**config.mk**
```make
export PLATFORM = ihp-sg13g2
export DESIGN_NAME = sys_sum_stacker
export DESIGN_NICKNAME = d
export VERILOG_FILES = /design/src/rtl/sys_sum_stacker_pkg.sv /design/src/rtl/sys_sum_cell.sv /design/src/rtl/sys_sum_stacker.sv
export SDC_FILE = /design/constraint.sdc
export NUM_CORES = 1
export LEC_CHECK = 0
export BUFFER_PORTS_ARGS = -buffer_cell sg13g2_buf_2
export CORE_ASPECT_RATIO = 0.7
export CORE_MARGIN = 22
export CORE_UTILIZATION = 51
export CTS_BUF_LIST = sg13g2_buf_8
export DETAILED_ROUTE_END_ITERATION = 16
export PLACE_DENSITY_LB_ADDON = 0.1
export SYNTH_ARGS = -nofsm -noshare
export SYNTH_HDL_FRONTEND = slang
export SYNTH_SLANG_ARGS = --single-unit
export TNS_END_PERCENT = 20
```
**constraint.sdc**
```tcl
create_clock -name clk -period 1.3 [get_ports clk]
set_input_delay 0.195 -clock clk [delete_from_list [all_inputs] [get_ports clk]]
set_output_delay 0.195 -clock clk [all_outputs]
set_load 0.02 [all_outputs]
```
**src/rtl/sys_sum_stacker_pkg.sv**
```systemverilog
// Shared types and elaboration helpers for the systolic sum/stacker datapath.
package sys_sum_stacker_pkg;

  localparam int unsigned BIT_SIZE_DFLT = 4;

  typedef logic [BIT_SIZE_DFLT-1:0] elem_t;

  // Lanes per packed output word.
  function automatic int unsigned calc_w(input int unsigned nerves, input int unsigned depth_out);
    return nerves / depth_out;
  endfunction

  // Index width that stays legal when the range collapses to a single value.
  function automatic int unsigned idx_w(input int unsigned n);
    return (n > 1) ? $clog2(n) : 1;
  endfunction

  function automatic bit cfg_ok(input int unsigned nerves, input int unsigned depth_out,
                                input int unsigned depth_in);
    return (depth_out != 0) && (nerves % depth_out == 0) && (nerves >= 2) && (depth_in != 0);
  endfunction

endpackage

```
**src/rtl/sys_sum_cell.sv**
```systemverilog
// One registered stage of the systolic adder chain with its valid pipe bit.
// Optional build macro SYS_SUM_SATURATE_EN clamps the addition instead of wrapping.
module sys_sum_cell
  import sys_sum_stacker_pkg::*;
#(
  parameter int unsigned BitSize = BIT_SIZE_DFLT
) (
  input  logic               clk,
  input  logic               res_n,
  input  logic [BitSize-1:0] in_lane,
  input  logic [BitSize-1:0] in_part,
  input  logic               in_vld,
  output logic [BitSize-1:0] out_part,
  output logic               out_vld
);

  logic [BitSize-1:0] part_q, part_d;
  logic               vld_q, vld_d;

`ifdef SYS_SUM_SATURATE_EN
  logic [BitSize:0] sum_w;
  assign sum_w = {1'b0, in_part} + {1'b0, in_lane};
`endif

  always_comb begin
    vld_d = in_vld;
`ifdef SYS_SUM_SATURATE_EN
    part_d = sum_w[BitSize] ? '1 : sum_w[BitSize-1:0];
`else
    part_d = in_part + in_lane;
`endif
  end

  always_ff @(posedge clk) begin
    if (res_n) begin
      part_q <= '0;
      vld_q  <= 1'b0;
    end else begin
      part_q <= part_d;
      vld_q  <= vld_d;
    end
  end

  assign out_part = part_q;
  assign out_vld  = vld_q;

endmodule

```
**src/rtl/sys_sum_stacker.sv**
```systemverilog
// Systolic cross-lane adder feeding a frame-aware packer of serial sums into words.
// Build macro SYS_SUM_SATURATE_EN selects saturating chain additions (see sys_sum_cell).
module sys_sum_stacker
  import sys_sum_stacker_pkg::*;
#(
  parameter int unsigned BitSize     = BIT_SIZE_DFLT,
  parameter int unsigned NumOfNerves = 4,
  parameter int unsigned DepthIn     = 2,
  parameter int unsigned DepthOut    = 2
) (
  input  logic                                   clk,
  input  logic                                   res_n,
  input  logic                                   in_valid,
  input  logic                                   in_start,
  input  logic [NumOfNerves*BitSize-1:0]         in_data,
  output logic                                   out_valid_sum,
  output logic                                   out_start_sum,
  output logic [BitSize-1:0]                     out_data_sum,
  output logic                                   out_valid,
  output logic                                   out_start,
  output logic [(NumOfNerves/DepthOut)*BitSize-1:0] out_data
);

  localparam int unsigned W     = calc_w(NumOfNerves, DepthOut);
  localparam int unsigned WordW = W * BitSize;
  localparam int unsigned CntW  = idx_w(DepthIn);
  localparam int unsigned PosW  = idx_w(W);

  if (!cfg_ok(NumOfNerves, DepthOut, DepthIn)) begin : g_cfg_err
    $error("sys_sum_stacker: NumOfNerves must be >=2 and a multiple of DepthOut");
  end

  logic [BitSize-1:0] part_w [NumOfNerves];
  logic               vld_w  [NumOfNerves];

  // Head lane starts the chain; each lower lane adds onto its upstream partial.
  for (genvar k = 0; k < NumOfNerves; k++) begin : g_chain
    logic [BitSize-1:0] lane;
    logic [BitSize-1:0] up_part;
    logic               up_vld;

    assign lane = in_valid ? in_data[k*BitSize +: BitSize] : '0;

    if (k == NumOfNerves - 1) begin : g_head
      assign up_part = '0;
      assign up_vld  = in_start & in_valid;
    end else begin : g_body
      assign up_part = part_w[k+1];
      assign up_vld  = vld_w[k+1];
    end

    sys_sum_cell #(.BitSize(BitSize)) u_cell (
      .clk      (clk),
      .res_n    (res_n),
      .in_lane  (lane),
      .in_part  (up_part),
      .in_vld   (up_vld),
      .out_part (part_w[k]),
      .out_vld  (vld_w[k])
    );
  end

  logic [CntW-1:0]  count_q, count_d;
  logic [PosW-1:0]  pos_q, pos_d;
  logic [WordW-1:0] word_q, word_d;
  logic             wstart_q, wstart_d;
  logic             out_start_sum_q, out_start_sum_d;
  logic             out_valid_q, out_valid_d;
  logic             out_start_q, out_start_d;
  logic [WordW-1:0] out_data_q, out_data_d;
  logic [WordW-1:0] word_ins;
  logic             frame_end;
  logic             word_full;

  // Frame counting and packing act on the edge that consumes the presented sum.
  always_comb begin
    count_d         = count_q;
    pos_d           = pos_q;
    word_d          = word_q;
    wstart_d        = wstart_q;
    out_valid_d     = 1'b0;
    out_start_d     = 1'b0;
    out_data_d      = out_data_q;
    out_start_sum_d = 1'b0;
    frame_end       = (count_q == CntW'(DepthIn - 1));
    word_full       = (pos_q == PosW'(W - 1));

    word_ins = word_q;
    for (int unsigned l = 0; l < W; l++) begin
      if (pos_q == PosW'(l)) begin
        word_ins[l*BitSize +: BitSize] = part_w[0];
      end
    end

    if (vld_w[0]) begin
      count_d = frame_end ? '0 : count_q + CntW'(1);
      if (pos_q == '0) begin
        wstart_d = out_start_sum_q;
      end
      if (word_full || frame_end) begin
        out_valid_d = 1'b1;
        out_start_d = (pos_q == '0) ? out_start_sum_q : wstart_q;
        out_data_d  = word_ins;
        word_d      = '0;
        pos_d       = '0;
      end else begin
        word_d = word_ins;
        pos_d  = pos_q + PosW'(1);
      end
    end

    // Registered frame-start flag lines up with the sum entering the last stage.
    out_start_sum_d = vld_w[1] & (count_d == '0);
  end

  always_ff @(posedge clk) begin
    if (res_n) begin
      count_q         <= '0;
      pos_q           <= '0;
      word_q          <= '0;
      wstart_q        <= 1'b0;
      out_start_sum_q <= 1'b0;
      out_valid_q     <= 1'b0;
      out_start_q     <= 1'b0;
      out_data_q      <= '0;
    end else begin
      count_q         <= count_d;
      pos_q           <= pos_d;
      word_q          <= word_d;
      wstart_q        <= wstart_d;
      out_start_sum_q <= out_start_sum_d;
      out_valid_q     <= out_valid_d;
      out_start_q     <= out_start_d;
      out_data_q      <= out_data_d;
    end
  end

  assign out_valid_sum = vld_w[0];
  assign out_data_sum  = part_w[0];
  assign out_start_sum = out_start_sum_q;
  assign out_valid     = out_valid_q;
  assign out_start     = out_start_q;
  assign out_data      = out_data_q;

endmodule

```
==> run_results.csv, run 1 <==
group,metric,value,unit
worst_setup_path,regToRegStartpoint,"g_chain[1].u_cell.out_part[0]",
synth,synth.largest_area_cell,"dfrbpq_1",
synth,synthCells,210,
clock_tree,cts_resized,0,
sta,fmax,916,MHz
power_and_ir_drop,vdd_drop_max,12.9,mV
sta,period_share,84.0,%
sta,worst_hold_slack,0.170,ns
synth,synth_compound_area_share,9.62,%
sta,finalSetupViolations,0,
synth,synth_simple_gate_area_share,21.7,%
worst_setup_path,end_kind,"register",
routing,drc,0,
synth,ys_top_cells_by_area,"dfrbpq_1 57%, o21ai_1 4.5%, nor2b_1 4.3%",
placement,gp_congestion,0.504,
synth,yosys_warnings,1,
synth,ys_ff_latch,42,
clock_tree,cts_hold_repair.buffers,0,
worst_setup_path,r2r-end,"g_chain[0].u_cell.out_part[3]",
clock_tree,clock_path_buffers,2,
clock_tree,insertion_delay,0.17,ns
sta,finalMaxSlewViolations,0,
synth,synth_area,3620,um^2
sta,min_period,1.09,ns
synth,muxShareOfSynthArea,3.01,%
routing,vias_per_cell,4.83,
global_routing,antenna_found_initial,0,
synth,synth.most_common_cell,"dfrbpq_1",
power_and_ir_drop,power.internal,2.39,mW
power_and_ir_drop,netSwitchingFraction,15.6,%
worst_setup_path,r2r_cells,5,
clock_tree,cts_tree,"built",
floorplanning,start_util,53.1,%
power_and_ir_drop,power_frac_comb,5.9,%
synth,synth.distinct_cells,24,
sta,worst_pin_slew,0.211,ns
synth,synth_top_area_share,56.8,%
clock_tree,cts-root-buf,"buf_8",
worst_setup_path,r2r_slack,0.21,ns
clock_tree,cts.clk_slew.worst_paths,0.03,ns
clock_tree,cts_setup_buffers,0,
sta,skew,0.00149,ns
global_routing,grt_pass1_vias,1536,
placement,hpwl,4.65,mm
sta,drv_fanout,0,
finish,nFillCells,351,
worst_setup_path,path_class,"reg -> reg",
synth,ys.flop_type,"dfrbpq_1",
synth,synth_area_per_cell,17.2,um^2
sta,fin_setup_tns,0,ns
worst_hold_path,hold_class,"in -> reg",
worst_hold_path,min_path_cells,2,
sta,rsz0062_at_grt,"no",
global_routing,grt_use_total,5.29,%
floorplanning,fp-row-count,18,
finish,stdcell_count,302,
placement,io_buffers,35,
finish,syn2layout_area_growth,23.4,%
worst_hold_path,min_from,"in_data[13]",
floorplanning,die_height,115,um
routing,first_iter_violations,47,
finish,nets,318,
synth,synth_seq_area_share,56.8,%
power_and_ir_drop,power-per-cell-area,634,nW/um^2
clock_tree,htreeDepth,3,
worst_hold_path,whs_endpoint,"g_chain[3].u_cell.out_part[1]",
clock_tree,clock_sinks,42,
floorplanning,coreArea,6830,um^2
worst_setup_path,worstPathRequired,1.36,ns
routing,post_drt_wl_per_cell,19.1,um
global_routing,overflow,0,
routing,vias,1458,
sta,slew-limit-headroom,91.6,%
floorplanning,die_area,16600,um^2
power_and_ir_drop,p_switching,443,uW
floorplanning,die_w,145,um
power_and_ir_drop,p_total,2.84,mW
job,drv_cap,0,
synth,synth-xor-area-share,4.81,%
floorplanning,ioPinCount,36,
global_routing,grt_pass1_wl,9.42,mm
clock_tree,cts_buffers,9,
global_routing,grt_max_degree,9,
power_and_ir_drop,seq_power_share,64.0,%
power_and_ir_drop,clockPowerShare,30.1,%
finish,layout-drive-gt1-share,14.6,%
routing,routed_wl,5.78,mm
synth,synth_comb_area_leader,"simple AND/OR/NAND/NOR gates",
synth,synthTopCellsByCount,"42 x dfrbpq_1, 21 x nor2_1, 18 x nand2_1, 18 x o21ai_1, 17 x nor2b_1",
floorplanning,n_tap_cell,0,
worst_setup_path,startpoint_type,"register",
worst_setup_path,critPathMaxFanout,4,
routing,ant_nets,0,
placement,dp.cells,287,
outcome,status,"completed",
worst_setup_path,arrival,1.15,ns
sta,hold_viol_final,0,
finish,antenna_cells,0,
routing,drt_first_pass_iters,4,
power_and_ir_drop,leakagePower,167,nW
power groups by stage:
stage,sequential [mW],clock [mW],combinational (mW)
after floorplan,1.83,0,0.109
after global placement,1.83,0,0.163
after detailed placement,1.83,0,0.167
after CTS,1.82,0.871,0.169
after global routing,1.82,0.923,0.190
final,1.82,0.853,0.169
placed cells by master (no fill, tap or decap):
master    Yosys  layout
a21oi_1      16      16
a221oi_1      2       2
a22oi_1       1       1
and2_1       13      13
buf_1         7      10
buf_2         1      35
buf_8         1       9
dfrbpq_1     42      42
inv_1        10      16
mux2_1        6       6
nand2_1      18      18
nand2b_1      6       6
nand3_1      10      10
nand3b_1      1       1
nor2_1       21      21
nor2b_1      17      17
nor3_1        2       2
nor4_1        2       2
o21ai_1      18      18
or2_1         1       1
or3_1         2       2
tiehi         1      42
xnor2_1       8       8
xor2_1        4       4
critical path: stages (launching register included):
cell and delay [ns]:
dfrbpq_1 0.21, nand3_1 0.16, a221oi_1 0.22, or3_1 0.13, nand3_1 0.10, mux2_1 0.15
logic make-up after synthesis:
family	Yosys count
DFF	42
and+or+nand+nor	93
other	1
xor gates and xnor gates	12
buffers and inverters	19
AOI/OAI and AO/OA	37
muxes	6
state kept, by name, indices dropped and copies added, names as in the netlist:
name	count
out_start	1
out_data	8
out_valid	1
wstart_q	1
word_q	8
g_chain.u_cell.out_vld	4
pos_q	1
g_chain.u_cell.out_part	16
count_q	1
out_start_sum	1
through the flow:
stage	util, %	setup slack (ns)	cell area, um^2
6_report	65.5	0.208	4470
5_1_grt	65.5	0.116	4470
4_1_cts	65.5	0.201	4470
3_5_place_dp	61.9	0.161	4230
3_3_place_gp	61.9	0.214	4230
2_1_floorplan	-	0.385	3920
final cells by class:
cell class	count	area [um^2]	share of cell area (%)
Sequential cell	42	2060	46.0
Multi-Input combinational cell	148	1420	31.7
Timing Repair Buffer	45	390	8.73
Tie cell	42	305	6.82
Clock buffer	9	212	4.75
Inverter	10	54.4	1.22
Clock inverter	6	32.7	0.731
how the worst max path moves through the flow:
stage,start,to,slack (ns),cells after the start
floorplan,g_chain[2].u_cell.out_part[0],g_chain[1].u_cell.out_part[3],0.39,5
global placement,in_data[4],g_chain[1].u_cell.out_part[3],0.21,6
detailed placement,in_data[1],g_chain[0].u_cell.out_part[3],0.16,6
CTS,g_chain[1].u_cell.out_part[0],g_chain[0].u_cell.out_part[3],0.20,5
global route,g_chain[1].u_cell.out_part[0],g_chain[0].u_cell.out_part[3],0.12,5
finish,g_chain[1].u_cell.out_part[0],g_chain[0].u_cell.out_part[3],0.21,5
layer usage:
metal	vias up	wire length [um]	track usage, %
Metal1	862	-	-
Metal2	581	3130	13.7
Metal3	15	2580	8.30
Metal4	0	65	0
Metal5	-	0	0
Power figures use the tool's default switching activity.
==> run 2: changes to the inputs <==
- clock period: 1.3 -> 0.9 ns (I/O delays scaled with it)
==> run 2 against run 1 <==
  * The flow now finishes with violations (negative setup slack)
  * Critical path type unchanged
  * First-iteration DRC count is 38% higher
  * Clock-buffer cell count is the same
  * Critical path depth unchanged
  * Die area is the same
  * Combinational power up 63%
  * Via count is 8.7% higher
  * Highest routed layer is now Metal5
  * Global-route usage grew 0.25 points
  * Non-clock buffer count is 26 higher
  * Sequential share of layout area is 2.1 points lower
  * Clock skew up 0.00073 ns
  * Core utilization up 3.2 points
==> run_results.csv, run 2 (synthesis results as in run 1) <==
group,metric,value,unit
placement,dp.cells,313,
floorplanning,fp-row-count,18,
finish,fin_util,68.7,%
sta,skew,0.00222,ns
worst_setup_path,path_class,"reg -> reg",
sta,hold_viol_final,0,
clock_tree,clock_path_buffers,2,
finish,layout-drive-gt1-share,15.2,%
routing,drt_first_pass_iters,4,
placement,hpwl,5.00,mm
power_and_ir_drop,seq_power_share,63.4,%
job,drv_cap,0,
power_and_ir_drop,netSwitchingFraction,15.8,%
routing,first_iter_violations,65,
clock_tree,cts_setup_buffers,0,
worst_hold_path,hold_class,"in -> reg",
finish,final_cell_mix,"42 x tiehi, 40 x dfrbpq_1, 38 x buf_2",
floorplanning,die_height,115,um
worst_setup_path,slowest_delay,0.20,ns
floorplanning,coreArea,6830,um^2
global_routing,grt_pass1_wl,10.1,mm
worst_setup_path,r2r_slack,-0.06,ns
sta,fmax,1050,MHz
worst_setup_path,end_kind,"register",
routing,post_drt_wl_per_cell,18.6,um
worst_setup_path,worst_path_most_repeated_cell,"nand3_1",
worst_setup_path,arrival,1.01,ns
placement,placed_cell_area,4440,um^2
finish,nets,344,
routing,vias,1585,
clock_tree,cts_tree,"built",
power_and_ir_drop,power.internal,3.48,mW
worst_setup_path,critPathMaxFanout,4,
clock_tree,clock_sinks,42,
global_routing,grt_pass1_vias,1700,
placement,gp_congestion,0.504,
floorplanning,n_tap_cell,0,
power_and_ir_drop,p_total,4.14,mW
sta,finalSetupViolations,2,
global_routing,grt_use_total,5.54,%
worst_setup_path,crit_chain,"nand3_1 > a221oi_1 > or3_1 > nand3_1 > mux2_1",
clock_tree,insertion_delay,0.17,ns
clock_tree,cts.clk_slew.worst_paths,0.03,ns
sta,rsz0062_at_grt,"yes",
clock_tree,cts-root-buf,"buf_8",
worst_setup_path,slowest_stage,"dfrbpq_2",
sta,drv_fanout,0,
clock_tree,cts_buffers,9,
worst_setup_path,worstPathRequired,0.95,ns
global_routing,grt_max_degree,9,
floorplanning,die_area,16600,um^2
sta,finalMaxSlewViolations,0,
placement,dp_slack,-0.103,ns
sta,period_share,106,%
sta,worst_pin_slew,0.203,ns
clock_tree,cts_hold_repair.buffers,0,
finish,nFillCells,341,
routing,ant_nets,0,
power_and_ir_drop,clockPowerShare,29.9,%
power_and_ir_drop,power_frac_comb,6.7,%
global_routing,antenna_found_initial,0,
finish,design_area,4690,um^2
sta,worst_slack,-0.0563,ns
outcome,status,"finished, violations left",
floorplanning,ioPinCount,36,
floorplanning,start_util,53.1,%
placement,io_buffers,35,
sta,slew-limit-headroom,91.9,%
finish,syn2layout_area_growth,29.5,%
sta,min_period,0.956,ns
routing,vias_per_cell,4.82,
power_and_ir_drop,power-per-cell-area,882,nW/um^2
finish,stdcell_count,329,
power_and_ir_drop,vdd_drop_max,11.8,mV
clock_tree,htreeDepth,3,
power_and_ir_drop,leakagePower,157,nW
worst_setup_path,critPathBufInv,0,
finish,largest_reg_flops,16,
routing,routed_wl,6.11,mm
outcome,violations,"negative setup slack",
power_and_ir_drop,p_switching,653,uW
finish,final_common_cell,"tiehi",
routing,drc,0,
finish,antenna_cells,0,
global_routing,overflow,0,
floorplanning,die_w,145,um
worst_setup_path,startpoint_type,"register",
worst_setup_path,crit_family,"simple AND/OR/NAND/NOR gates",
run 2: cell types whose count changed in the layout (fill, tap and decap cells not counted), sizes merged:
| cell | before | now |
|---|---|---|
| buf | 54 | 80 |
| inv | 16 | 17 |
run 2: final timing paths:
check	cells after the start	to	from
max	5	g_chain[0].u_cell.out_part[3]	g_chain[1].u_cell.out_part[0]
min	2	g_chain[3].u_cell.out_part[1]	in_data[13]
max reg2reg	5	g_chain[0].u_cell.out_part[3]	g_chain[1].u_cell.out_part[0]
min reg2reg	1	g_chain[0].u_cell.out_vld	g_chain[1].u_cell.out_vld
run 2: timing repair:
action                                  CTS  global route
cloned                                    0             0
endpoints found under the setup margin    2             5
pin swaps                                 2             0
resized for setup                         1             0
run 2: layer usage:
metal | part of all wire (%) | up-vias | routed length, um | global-route usage [%]
Metal5 | 0.11 | - | 7 | 0
Metal4 | 1.3 | 2 | 82 | 0
Metal3 | 42 | 36 | 2580 | 8.55
Metal2 | 56 | 631 | 3440 | 14.6
Metal1 | - | 916 | - | -
run 2: cell type report:
class | instances | area (um^2) | area share [%]
Sequential cell | 42 | 2060 | 43.9
Multi-Input combinational cell | 148 | 1420 | 30.3
Timing Repair Buffer | 71 | 601 | 12.8
Tie cell | 42 | 305 | 6.50
Clock buffer | 9 | 212 | 4.53
Inverter | 10 | 54.4 | 1.16
Clock inverter | 7 | 38.1 | 0.812
run 2: metrics by stage:
stage	hold WS (ns)	TNS, ns
detailed placement	0.260	-0.158
CTS	0.100	-0.119
global placement	0.254	-0.0974
floorplan	0.222	-0.00127
finish	0.110	-0.111
global route	0.0977	-0.463
run 2: worst reg2reg max path: cells and delay by family, from the launching register on:
kind            cells  stage delay, ns
compound gates      1            0.19
flops               1            0.20
mux                 1            0.14
simple gates        3            0.32
run 2: power groups by stage:
stage               Clock, mW  Combinational, mW  Sequential, mW
CTS                      1.26              0.277            2.62
global route             1.34              0.313            2.62
floorplan                   0              0.158            2.65
global placement            0              0.268            2.64
detailed placement          0              0.275            2.64
finish                   1.24              0.276            2.62
==> run 3: changes to the inputs <==
- CORE_ASPECT_RATIO: 0.7 -> unset
==> run 3 against run 2 <==
  * The run still ends with negative setup slack unresolved
  * Via count shrank 4.2%
  * Register-to-register slack about the same
  * Worst hold slack worse by 0.0015 ns
  * Critical endpoint is now g_chain[1].u_cell.out_part[3]
==> run_results.csv, run 3 (synthesis results as in run 1) <==
group,metric,value,unit
outcome,status,"finished, violations left",
outcome,violations,"negative setup slack",
clock_tree,cts_buffers,9,
finish,nets,340,
power_and_ir_drop,p_switching,642,uW
sta,drv_fanout,0,
clock_tree,insertion_delay,0.17,ns
sta,hold_viol_final,0,
placement,dp_slack,-0.0885,ns
global_routing,overflow,0,
worst_setup_path,arrival,1.01,ns
sta,slew-limit-headroom,91.8,%
global_routing,grt_use_total,5.16,%
floorplanning,die_w,128,um
sta,fmax,1050,MHz
clock_tree,cts_hold_repair.buffers,0,
global_routing,grt_pass1_wl,8.98,mm
finish,final_cell_mix,"42 x tiehi, 42 x buf_2, 41 x dfrbpq_1",
sta,worst_slack,-0.0517,ns
routing,vias_per_cell,4.67,
floorplanning,ioPinCount,36,
clock_tree,cts-root-buf,"buf_8",
routing,drc,0,
floorplanning,start_util,51.8,%
sta,finalSetupViolations,3,
power_and_ir_drop,power-per-cell-area,886,nW/um^2
worst_setup_path,worstPathRequired,0.96,ns
power_and_ir_drop,p_total,4.12,mW
placement,hpwl,4.61,mm
clock_tree,cts.clk_slew.worst_paths,0.03,ns
routing,post_drt_wl_per_cell,17.4,um
placement,placed_cell_area,4390,um^2
finish,fin_util,66.6,%
worst_setup_path,end_kind,"register",
routing,first_iter_violations,64,
finish,nFillCells,363,
sta,period_share,106,%
worst_hold_path,hold_class,"in -> reg",
global_routing,antenna_found_initial,0,
sta,fin_setup_tns,-0.139,ns
sta,worst_hold_slack,0.109,ns
clock_tree,clock_sinks,42,
clock_tree,cts_tree,"built",
finish,syn2layout_area_growth,28.4,%
floorplanning,die_area,16500,um^2
power_and_ir_drop,seq_power_share,63.6,%
power_and_ir_drop,netSwitchingFraction,15.6,%
power_and_ir_drop,leakagePower,168,nW
clock_tree,htreeDepth,3,
finish,largest_reg_flops,16,
sta,skew,0.00256,ns
power_and_ir_drop,power_frac_comb,6.4,%
finish,antenna_cells,0,
global_routing,grt_max_degree,9,
routing,ant_nets,0,
global_routing,grt_pass1_vias,1534,
power_and_ir_drop,clockPowerShare,30.0,%
placement,io_buffers,35,
floorplanning,n_tap_cell,0,
worst_setup_path,path_class,"reg -> reg",
finish,stdcell_count,325,
worst_setup_path,critPathMaxFanout,3,
finish,design_area,4650,um^2
routing,routed_wl,5.66,mm
floorplanning,fp-row-count,22,
sta,finalMaxSlewViolations,0,
power_and_ir_drop,power.internal,3.48,mW
sta,worst_pin_slew,0.206,ns
routing,vias,1518,
clock_tree,clock_path_buffers,2,
floorplanning,coreArea,6990,um^2
worst_setup_path,startpoint_type,"register",
placement,dp.cells,308,
power_and_ir_drop,vdd_drop_max,7.09,mV
job,drv_cap,0,
placement,gp_congestion,0.500,
floorplanning,die_height,128,um
sta,min_period,0.952,ns
sta,rsz0062_at_grt,"yes",
routing,drt_first_pass_iters,4,
finish,layout-drive-gt1-share,16.0,%
[run 3: path summary, 6_finish.rpt]
kind	slack, ns	startpoint	cells past startpoint	to
setup / recovery	-0.05	g_chain[2].u_cell.out_part[0]	5	g_chain[1].u_cell.out_part[3]
hold / removal	0.11	in_data[14]	2	g_chain[3].u_cell.out_part[2]
setup reg to reg	-0.05	g_chain[2].u_cell.out_part[0]	5	g_chain[1].u_cell.out_part[3]
hold reg to reg	0.26	g_chain[2].u_cell.out_vld	1	g_chain[1].u_cell.out_vld
[run 3: power by group through the flow]
stage	registers, mW	logic [mW]	clock network [mW]
after floorplan	2.65	0.158	0
after global placement	2.64	0.256	0
after detailed placement	2.64	0.263	0
after CTS	2.62	0.264	1.28
after global routing	2.62	0.295	1.35
final	2.62	0.264	1.23
[run 3: worst max-delay path: stages (launching register included)]
cell and delay (ns):
dfrbpq_1 0.19, nand3_1 0.11, a221oi_1 0.19, or3_1 0.12
nand3_1 0.08, mux2_1 0.14
[run 3: area by class of cell]
type	instances	area, um^2	area share (%)
clock buffer	9	212	4.56
clock inverter	7	38.1	0.819
inverter	10	54.4	1.17
multi-input combinational	148	1420	30.5
sequential	42	2060	44.3
tie	42	305	6.55
timing repair buffer	67	562	12.1
[run 3: per-layer routing]
| layer | share of wire [%] | track usage, % | vias to the layer above | wire, um |
|---|---|---|---|---|
| Metal1 | - | - | 913 | - |
| Metal2 | 60 | 14.4 | 588 | 3390 |
| Metal3 | 39 | 7.23 | 17 | 2190 |
| Metal4 | 1.4 | 0 | 0 | 80 |
| Metal5 | 0 | 0 | - | 0 |
[run 3: what timing repair did]
item,in CTS,in global routing
resized for setup,0,1
setup endpoints to repair,3,6
pin swaps,4,2
setup buffers,1,0
